<file path="src/rtl/pll_clock_divider.sv">
// Integer clock divider behind the PLL/DCO: divided clock, period-start tick, CDC-qualified ratio.
// Latency: outputs registered; enable seen in IDLE gives div_clk=1/tick=1 after that same edge; ratio applies at a period boundary.
// No backpressure: free-running; ratio changes wait in a shadow register until the current period ends.
module pll_clock_divider #(
  parameter int WIDTH         = 3,
  parameter int DEFAULT_RATIO = 2
) (
  input  logic             clock,
  input  logic             reset,
  input  logic             enable,
  input  logic [WIDTH-1:0] ratio,
  output logic             div_clk,
  output logic             tick,
  output logic             pending,
  output logic [WIDTH-1:0] active_ratio
);

  localparam logic [WIDTH-1:0] DEF_RATIO = WIDTH'(DEFAULT_RATIO);
  localparam logic [WIDTH-1:0] MIN_RATIO = WIDTH'(2);

  typedef enum logic {IDLE, RUN} state_t;

  state_t           state_q, state_d;
  logic [WIDTH-1:0] count_q, count_d;
  logic             div_clk_q, div_clk_d;
  logic             tick_q, tick_d;
  logic             pending_q, pending_d;
  logic [WIDTH-1:0] active_q, active_d;
  logic [WIDTH-1:0] shadow_q, shadow_d;
  logic [WIDTH-1:0] r1_q, r2_q, r3_q;

  logic             cand_qual;
  logic [WIDTH-1:0] cand;
  logic             last_cyc;
  logic             apply;
  logic [WIDTH:0]   half_n;

  // Resynchronise the quasi-static ratio from the housekeeping domain.
  always_ff @(posedge clock) begin
    if (reset) begin
      r1_q <= DEF_RATIO;
      r2_q <= DEF_RATIO;
      r3_q <= DEF_RATIO;
    end else begin
      r1_q <= ratio;
      r2_q <= r1_q;
      r3_q <= r2_q;
    end
  end

  // Next-state: period counter, boundary ratio swap, registered div_clk/tick, shadow qualification.
  always_comb begin
    state_d   = state_q;
    count_d   = count_q;
    active_d  = active_q;
    apply     = 1'b0;
    div_clk_d = 1'b0;
    tick_d    = 1'b0;
    half_n    = '0;
    pending_d = pending_q;
    shadow_d  = shadow_q;

    // Only trust r3 once the stage ahead of it agrees; 0/1 are not legal ratios.
    cand_qual = (r2_q == r3_q);
    cand      = (r3_q < MIN_RATIO) ? MIN_RATIO : r3_q;
    last_cyc  = (count_q == (active_q - WIDTH'(1)));

    case (state_q)
      IDLE: begin
        count_d = '0;
        if (enable) begin
          state_d = RUN;
          apply   = pending_q;
        end
      end
      RUN: begin
        if (last_cyc) begin
          // Low phase is already done here, so leaving for IDLE cannot cut a high pulse.
          count_d = '0;
          apply   = pending_q;
          if (!enable) begin
            state_d = IDLE;
          end
        end else begin
          count_d = count_q + WIDTH'(1);
        end
      end
      default: begin
        state_d = IDLE;
        count_d = '0;
      end
    endcase

    if (apply) begin
      active_d = shadow_q;
    end

    // High for ceil(N/2) counts; outputs are computed for the cycle being entered.
    half_n = ({1'b0, active_d} + (WIDTH+1)'(1)) >> 1;
    if (state_d == RUN) begin
      div_clk_d = ({1'b0, count_d} < half_n);
      tick_d    = (count_d == '0);
    end

    // Compare against the ratio that will be in force, so a swap this cycle is not re-requested.
    if (apply) begin
      pending_d = 1'b0;
    end
    if (cand_qual) begin
      if (cand != active_d) begin
        pending_d = 1'b1;
        shadow_d  = cand;
      end else begin
        pending_d = 1'b0;
      end
    end
  end

  // State and output registers; reset abandons any partial period.
  always_ff @(posedge clock) begin
    if (reset) begin
      state_q   <= IDLE;
      count_q   <= '0;
      div_clk_q <= 1'b0;
      tick_q    <= 1'b0;
      pending_q <= 1'b0;
      active_q  <= DEF_RATIO;
      shadow_q  <= DEF_RATIO;
    end else begin
      state_q   <= state_d;
      count_q   <= count_d;
      div_clk_q <= div_clk_d;
      tick_q    <= tick_d;
      pending_q <= pending_d;
      active_q  <= active_d;
      shadow_q  <= shadow_d;
    end
  end

  assign div_clk      = div_clk_q;
  assign tick         = tick_q;
  assign pending      = pending_q;
  assign active_ratio = active_q;

endmodule

</file>
<file path="config.mk">
export PLATFORM = ihp-sg13g2
export DESIGN_NAME = pll_clock_divider
export DESIGN_NICKNAME = d
export VERILOG_FILES = /design/src/rtl/pll_clock_divider.sv
export SDC_FILE = /design/constraint.sdc
export NUM_CORES = 1
export LEC_CHECK = 0
export BUFFER_PORTS_ARGS = -buffer_cell sg13g2_buf_2
export CORE_AREA = 20 20 93 96
export CTS_CLUSTER_DIAMETER = 30
export CTS_CLUSTER_SIZE = 4
export DETAILED_ROUTE_END_ITERATION = 8
export DIE_AREA = 0 0 113 116
export PLACE_DENSITY = 0.58
export SYNTH_ARGS = -nofsm -noshare
export SYNTH_HDL_FRONTEND = slang
export SYNTH_SLANG_ARGS = --single-unit
</file>
<file path="constraint.sdc">
create_clock -name clock -period 2.8 [get_ports clock]
set_input_delay 0.7 -clock clock [delete_from_list [all_inputs] [get_ports clock]]
set_output_delay 0.7 -clock clock [all_outputs]
set_load 0.005 [all_outputs]
</file>
After elaboration in Yosys (flattened, before gate mapping)
Index checks and enable logic that the tools add are counted.
{ "word_totals": {"in_bits": 6, "out_inout_bits": 6, "wordCells": 37, "register_bits": 22} }
{ "op_classes": {"reduce_logical": 4, "mux": 13, "n_eq_ne": 3, "addsub": 3, "n_lt_le_gt_ge": 2, "n_bitwise": 2} }
{ "ops": {"columns": ["op", "count"], "rows": [
  ["$mux 3", 3],
  ["$mux 1", 7],
  ["$eq 3x3->1", 2],
  ["$pmux 3 s2", 1],
  ["$add 3x1->4 const B", 1],
  ["$pmux 1 s2", 2],
  ["$add 3x1->3 const B", 1],
  ["$logic_not 3->1", 1],
  ["$lt 3x2->1 const B", 1],
  ["$lt 3x3->1", 1],
  ["$ne 3x3->1", 1],
  ["$sub 3x1->3 const B", 1],
  ["$not 1->1", 2],
  ["$reduce_and 2->1", 1],
  ["$reduce_bool 2->1", 1],
  ["$reduce_or 2->1", 1]
]} }

Longest topological paths before layout
Gate-level depths: netlist (run 1).
{ "depth": {"depth_word": 8, "mapped_depth": 10, "ltp_nobuf": 8} }

Least setup slack after synthesis (run 1)
No wires, ideal clock.
{ "synth_path": {"path_type": "input port to flip-flop", "from": "input enable", "to": "register shadow_q[1]", "setup_time_ps": 126, "path_buffers": 0, "stages": 8, "t_required_ps": 2674, "setup_slack_ps": 1010, "arrival_ps": 1663, "path_cell_list": "inv_1 -> nor3_1 -> nor3_1 -> a221oi_1 -> and2_1 -> a22oi_1 -> o21ai_1 -> nand3_1"} }
{ "synth_via": {"elab_chain_cells": 5} }
{ "synth_rtl": {"columns": ["element", "line", "rtl"], "rows": [
  ["start: declaration", "10", "input logic enable,"],
  ["$mux 1", "71", "if (enable) begin"],
  ["$pmux 1 s2", "68", "case (state_q)"],
  ["$mux 3", "94", "if (apply) begin"],
  ["$ne 3x3->1", "110", "if (cand != active_d) begin"],
  ["$reduce_and 2->1 (no source line)", null, null],
  ["end signal: assignment", "136", "shadow_q <= shadow_d;"],
  ["end: declaration", "29", "logic [WIDTH-1:0] shadow_q, shadow_d;"]
]} }
No other way between the ends.
A chain may end at the register's enable or synchronous reset.

Worst setup path after layout (run 1)
Same ends and word-level chain as after synthesis.

==> summary by stage, run 1 <==
Run status
The flow ran to the end, and the final reports show no timing, DRC or antenna violations.

Synth
Of the post-synthesis cell area, the dominant cell type holds 0.473. By area the synthesized netlist is led by dfrbpq_1 (47%), xnor2_1 (5.1%), nor2b_1 (3.6%). Among all flip-flop cells after synthesis, the most frequent one is dfrbpq_1. The post-synthesis area per instance is around 17 µm². The share of the yosys chip area belonging to registers is 0.473.

In this run, synthesis produced a sequential element count of 22. In this run, distinct cell masters in the synthesized netlist total 29. The post-synthesis cell count is roughly 140. The netlist area before placement is between 2000 and 2500 µm². The cell type with the largest total area after synthesis is dfrbpq_1. For this run, the number of Yosys warnings is 1.

Setup path
The endpoint type of the worst setup path is a flip-flop. The worst setup path is launched from an input port. The worst reg2reg path endpoint is shadow_q[1]. The data arrival at the endpoint of the critical path is between 2 and 2.5 ns. Along the worst path, the maximum fanout reaches 6. The logic depth of the worst register-to-register path is 8. The critical path is of the input port to flip-flop type. In this run the critical register-to-register path is launched from count_q[0]. Data on the critical path is required at its endpoint by around 2.9 ns. The setup check on the worst reg-to-reg path leaves a slack of 0.89 ns.

STA
Setup slack closes at between 0.8 and 0.9 ns. The final cycle utilization of the critical path is 0.711. The number of max-fanout violations in the final report is 0. The final clock skew is roughly 0.0044 ns.

In the final timing run, aggregate negative setup slack is 0 ns. Subtracting the final worst setup slack from the clock period gives around 2 ns. Setup violations remaining at the end of the flow were counted as 0. Setup repair after global routing left no endpoint under its margin. The number of failing hold endpoints at the final stage was 0. The remaining max-slew budget at the tightest pin is 0.785. Hold is met by 0.267 ns. The maximum achievable frequency is 502 MHz.

The slew of the pin with the lowest slew margin is around 0.54 ns. The count of pins over their slew limit is 0.

Drt
Dividing the detail-routed via count by the number of cells gives 5.59. The wire length on Metal4 is about 120 µm. The detail route stage leaves a number of antenna-violating nets equal to 0. In the routed design, unresolved DRC markers number 0. Dividing the detail-routed wire length by the instance count gives about 21 µm.

After detailed routing, the wire length on Metal2 is between 1.5 and 2 mm. The via count is about 960. The first detailed-routing pass ran for 4 iterations. In this run, the number of DRC markers left after iteration 0 of detailed routing was 37.

The post-detailed-routing wire length is 3.61 mm. The Metal3 layer wire length in the routed design is roughly 1.5 mm.

Min path
The worst hold path terminates at r2_q[0]. Along the worst hold path, the cell count comes to 1. The tightest min-delay check is of the flip-flop to flip-flop type. The startpoint of the most critical hold path is r1_q[0].

Floorplan
The initialized floorplan defines 19 standard-cell rows. The floorplan die area is between 10000 and 15000 µm². The initial core utilization is 0.437. The count of pins on the block boundary is 12.

During tapcell insertion the tool placed 0 well taps. The height of the die is between 100 and 150 µm. The width of the chip is about 110 µm. The region available for standard cell placement spans roughly 5200 µm².

Power
For this design the ratio of total power to cell area is between 200 and 250 nW/µm². Total power for the finished layout comes to 0.000613 W. Across the VDD grid, the largest voltage drop is around 1200 µV. For this design the static power due to leakage is roughly 180 nW.

Clock tree
The clock passes through at most 2 buffers. The depth of the CTS H-tree is 2. The cell chosen for the clock root is buf_4. The clock sink total is 22. The hold buffer count at CTS is 0. TritonCTS built the clock tree. Buffers inserted during clock tree synthesis total 5.

The later-pin clock latency in the skew report is approximately 0.19 ns. The number of buffers added for setup after CTS is 0. The post-CTS clock slew at the launch and capture registers of the worst setup and hold paths is approximately 0.040 ns.

The count of instances resized after the clock tree is built is 0.

GRT
After global routing the overflow that remains totals 0. The number of antenna violations at the first check in global routing was 0. Across every metal layer, demand over resource in global routing totals 0.0419.

The largest net degree at the start of global routing is 9. The via count of the first global-routing pass is roughly 1000. The first-pass GRT wire length is ~6.1 mm.

Finish
Of the cells placed in the final design, the portion with a size suffix greater than 1 is 0.129. The number of antenna diodes in the final layout is 0. The number of nets in the final layout is ~180. The library cells used most frequently in the layout, excluding fill and tap cells, are dfrbpq_1 (22), tiehi (22), buf_2 (11). The area growth from synthesis to layout is 10.4%.

Placed design
Input and output buffers added on the ports amount to 11. The congestion estimate from routability-driven global placement came to around 0.47. The pre-CTS setup slack is around 0.61 ns. Detailed placement finished with a half-perimeter wire length of 2.80 mm.

Flow run
The count of maximum capacitance violations is 0.
power breakdown:
group	total, W	internal (W)	switching [W]
Sequential	0.000436	0.000429	0.00000656
Clock	0.000135	0.0000679	0.0000670
Combinational	0.0000420	0.0000184	0.0000235
Total	0.000613	0.000516	0.0000970
cells in the mapped netlist (5+ instances only):
cell and number:
a221oi_1 5, dfrbpq_1 22, and2_1 8, nand2_1 9, nand3_1 7, or2_1 5, a22oi_1 5, o21ai_1 7
inv_1 6, nor2b_1 9, xnor2_1 8, a21oi_1 5, nor3_1 8, nor2_1 7
worst max-delay path, cell delays in order:
cell and delay (ns):
buf_2 0.06, inv_1 0.04, nor3_1 0.26, nor3_1 0.13
a221oi_1 0.31, and2_1 0.16, a22oi_1 0.16, nand3b_1 0.16
nand3_1 0.07
per-stage QoR:
stage               utilization  area, µm²  instances
floorplan                     -       2430        157
global placement          0.467       2430        164
detailed placement        0.467       2430        164
CTS                       0.483       2510        171
global route              0.483       2510        171
finish                    0.483       2510        171
worst max-delay path by stage:
stage,start,end,cells after the start
3_3_place_gp,enable,shadow_q[1],9
3_5_place_dp,enable,shadow_q[1],9
6_report,enable,shadow_q[1],9
5_1_grt,enable,shadow_q[1],9
2_1_floorplan,enable,shadow_q[1],8
4_1_cts,enable,shadow_q[1],9
state kept, by name, indices dropped and copies added, names as in the netlist:
register	flops
active_ratio	3
count_q	3
div_clk	1
pending	1
r1_q	3
r2_q	3
r3_q	3
shadow_q	3
state_q	1
tick	1
per-layer routing:
layer	track usage	vias up	share of wire
Metal5	0	-	0
Metal4	0.00214	0	0.032
Metal3	0.0629	28	0.42
Metal2	0.108	400	0.55
Metal1	-	528	-
layout make-up:
class	instances	area (µm²)
Clock inverter	2	10.9
Timing Repair Buffer	13	114
Inverter	6	32.7
Fill cell	314	2690
Sequential cell	22	1080
Clock buffer	5	72.6
Multi-Input combinational cell	101	1050
Tie cell	22	160
cells by family after synthesis:
logic type	Yosys count	synth area share
DFF	22	0.473
muxes	2	0.0175
other	1	0.00319
buffers and inverters	12	0.0645
and+or+nand+nor	65	0.261
xor gates and xnor gates	12	0.0765
AOI/OAI and AO/OA	22	0.104
(Power assumes the default switching activity.)
==> run 2, diff against run 1 <==
PLACE_DENSITY = 0.61   (was 0.58)
clock period = 1.75 ns   (was 2.8 ns; I/O delays follow)
==> run 2 against run 1 <==
Against the previous run: power grew 62%; die area is the same; cell count grew 8.8%; clock skew shrank 0.0014 ns; hold slack lost 0.0036 ns; wire length grew 2.7%; global-route usage is essentially flat; register-to-register slack lost 0.77 ns; first-iteration DRC count shrank 14%; sequential power grew 60%; sequential share of layout area shrank 1.9 points; critical path depth grew 1; largest cell class unchanged.
==> summary by stage, run 2 (synthesis gave the netlist of run 1 again) <==
Drt
The average wire length per cell after detail routing is 19.9 µm (-5.6%). The number of design-rule violations left by the first detailed-router iteration came to 32 (-14%). The post-detailed-routing wire length is 3.70 mm (+2.7%). The via count is 1083 (+13%).

The detailed-routing iteration count for the pre-antenna-repair pass is 4 (unchanged). The detail-routed via count per cell was 5.82 (+4.1%). The final routed DRC violation total is 0 (unchanged). The number of routed nets with antenna violations is 0 (unchanged).

Finish
The library cell used most frequently in the layout, excluding fill and tap cells, is tiehi. The storage element area is 1080 µm² (+0.51%). The area growth from synthesis to layout is 16.1%.

Leaving out fill and tap cells, the most frequent cells in the layout are tiehi (22), dfrbpq_1 (19), buf_2 (14), buf_1 (14), nand2_1 (9). The diode insertion count for antenna repair came to 0 (unchanged). The area of all placed cells without fillers is 2640 µm² (+5.2%). The count of fill cells added during filler insertion was 303 (-3.5%). The fraction of layout instances using a drive strength above 1 was 0.161 (+0.0326). The number of nets in the final layout is 192 (+8.5%).

The area occupied by multi-input gates came to 1060 µm² (+1.0%).

STA
The maximum achievable frequency is around 610 MHz. The number of max-fanout violations in the final report was 0 (unchanged). The number of failing hold endpoints at the final stage is 0 (unchanged). The count of pins over their slew limit was 0 (unchanged). The slew of the pin with the lowest slew margin is 0.280 ns (-0.258 ns). Setup repair after global routing left no endpoint under its margin. The number of failing setup endpoints in the final timing report is 0 (unchanged). Of the available clock period, the critical path in the final layout requires 0.934. The remaining max-slew budget at the tightest pin is 0.888 (+0.103). The final clock skew is 0.00304 ns (-0.00137 ns). The clock period minus worst slack is around 1.6 ns.

Clock tree
TritonCTS built the clock tree. The number of buffers added by the clock tree synthesis step is 5 (unchanged). The clock sink total is 22 (unchanged). The later-pin clock latency in the skew report was 0.19 ns (about the same).

The maximum buffer depth of the clock tree is 2 (unchanged). The cell chosen for the clock root is buf_4. The depth of the CTS H-tree is 2 (unchanged).

The post-CTS clock slew at the launch and capture registers of the worst setup and hold paths is 0.04 ns (about the same).

Power
The internal power contribution is 0.000828 W (+61%). The switching power was 0.000166 W (+71%). The share of power burned in registers is 0.701 (-0.010). The net switching share of the total power was 0.167 (+0.00837).

The standby leakage power was 169 nW (-4.3%). The clock power share is 0.227 (+0.007). The post-route total power is 0.000994 W (+62%). The combinational share of power is 0.073 (+0.005). The power per cell area came to 376 nW/µm² (+54%). The maximum vdd ir drop came to 2730 µV (+120%).

Floorplan
The core area is 5210 µm² (unchanged). The width of the chip is 113 µm (unchanged). The floorplan die area was 13100 µm² (unchanged). The initial core utilization is 0.437 (unchanged).

The tap cell count is 0 (unchanged). The height of the die is 116 µm (unchanged). The count of pins on the block boundary is 12 (unchanged). The number of standard-cell rows in the floorplan came to 19 (unchanged).

Setup path
The startpoint identified for the worst register-to-register timing path is count_q[2]. The delay of the slowest critical-path stage came to 0.22 ns (-0.09 ns). The data arrival at the endpoint of the critical path is 1.71 ns (-0.35 ns). The logic depth of the worst register-to-register path is 10 (+2).

The signal on the critical path passes through xor2_1, a21oi_1, a221oi_1, buf_1, a221oi_1, buf_2, xor2_1, a22oi_1, nand3b_1, nand3_1. The maximum fanout count along the critical path is 6 (unchanged). The last element of the critical path is shadow_q[1]. The startpoint of the most critical setup path is count_q[2]. The library cell contributing the largest single delay on the critical path is dfrbpq_1.

The critical path in this run is classified as flip-flop to flip-flop. The endpoint identified for the worst register-to-register timing path is shadow_q[1]. The worst reg-to-reg setup slack is 0.12 ns (-0.77 ns). The type of element launching the critical path is a flip-flop. The endpoint type of the worst setup path is a flip-flop. The data required time at the worst endpoint came to 1.82 ns (-1.05 ns).

Min path
The number of instances on the worst hold path is 1 (unchanged). In this run the worst hold path is classified as flip-flop to flip-flop.

Placed design
The half-perimeter wire length after placement was 2.74 mm (-2.2%). The count of buffers from port buffering was 11 (unchanged). The final RePlAce weighted congestion is 0.466 (-1.2%).

The instance area after placement is 2470 µm² (+1.8%).

GRT
The largest net degree at the start of global routing is 9 (unchanged). The first-pass GRT wire length is 6.09 mm (-0.47%). The via count of the first global-routing pass is 1055 (+3.7%). The number of antenna violations at the first check in global routing is 0 (unchanged). The global-route congestion overflow total is 0 (unchanged). The combined global-route utilization of all metal layers is 0.0417 (-0.000236).

Flow run
The count of maximum capacitance violations was 0 (unchanged).

Run status
The run finished with clean final reports.
-- run 2: final cells by class --
type,instances,area share
Clock inverter,2,0.00412
Clock buffer,5,0.0275
Timing Repair Buffer,28,0.0865
Inverter,6,0.0124
Sequential cell,22,0.410
Tie cell,22,0.0604
Multi-Input combinational cell,101,0.399
-- run 2: repair_timing --
item,in CTS,in global routing
resized for setup,0,5
pin swaps,1,5
setup buffers,3,6
hold buffers,0,0
endpoints found under the hold margin,0,0
endpoints found under the setup margin,3,5
-- run 2: worst min-delay path by stage --
stage | from | slack (ns) | end
2_1_floorplan | r1_q[0] | 0.25 | r2_q[0]
3_3_place_gp | r1_q[0] | 0.25 | r2_q[0]
3_5_place_dp | r1_q[0] | 0.25 | r2_q[0]
4_1_cts | r1_q[0] | 0.27 | r2_q[0]
5_1_grt | r1_q[0] | 0.27 | r2_q[0]
6_report | r1_q[0] | 0.26 | r2_q[0]
-- run 2: per-layer routing --
layer | wire length, µm | vias up | track usage
Metal5 | 0 | - | 0
Metal1 | - | 557 | -
Metal3 | 1590 | 40 | 0.0652
Metal2 | 1940 | 486 | 0.104
Metal4 | 177 | 0 | 0.00143
-- run 2: power by group through the flow --
stage | sequential [W] | combinational (W) | clock [W]
after CTS | 0.000696 | 0.0000702 | 0.000231
after global placement | 0.000704 | 0.0000675 | 0
final | 0.000697 | 0.0000723 | 0.000225
after global routing | 0.000697 | 0.0000809 | 0.000252
after floorplan | 0.000701 | 0.0000584 | 0
after detailed placement | 0.000704 | 0.0000683 | 0
-- run 2: critical path: cells and delay by family, from the launching register on --
family | cells | cell delay [ns]
simple gates | 2 | 0.20
buf+inv | 2 | 0.24
flops | 1 | 0.22
compound gates | 4 | 0.54
xor+xnor | 2 | 0.31
-- run 2: metrics by stage --
| stage | TNS (ns) | std cells | utilization | setup slack, ns | hold WS, ns |
|---|---|---|---|---|---|
| floorplan | 0 | 157 | - | 0.187 | 0.246 |
| global placement | -0.0975 | 170 | 0.475 | -0.0456 | 0.252 |
| detailed placement | -0.170 | 170 | 0.475 | -0.0662 | 0.253 |
| CTS | 0 | 180 | 0.496 | 0.0126 | 0.266 |
| global route | 0 | 186 | 0.508 | 0.0136 | 0.268 |
| finish | 0 | 186 | 0.508 | 0.115 | 0.263 |
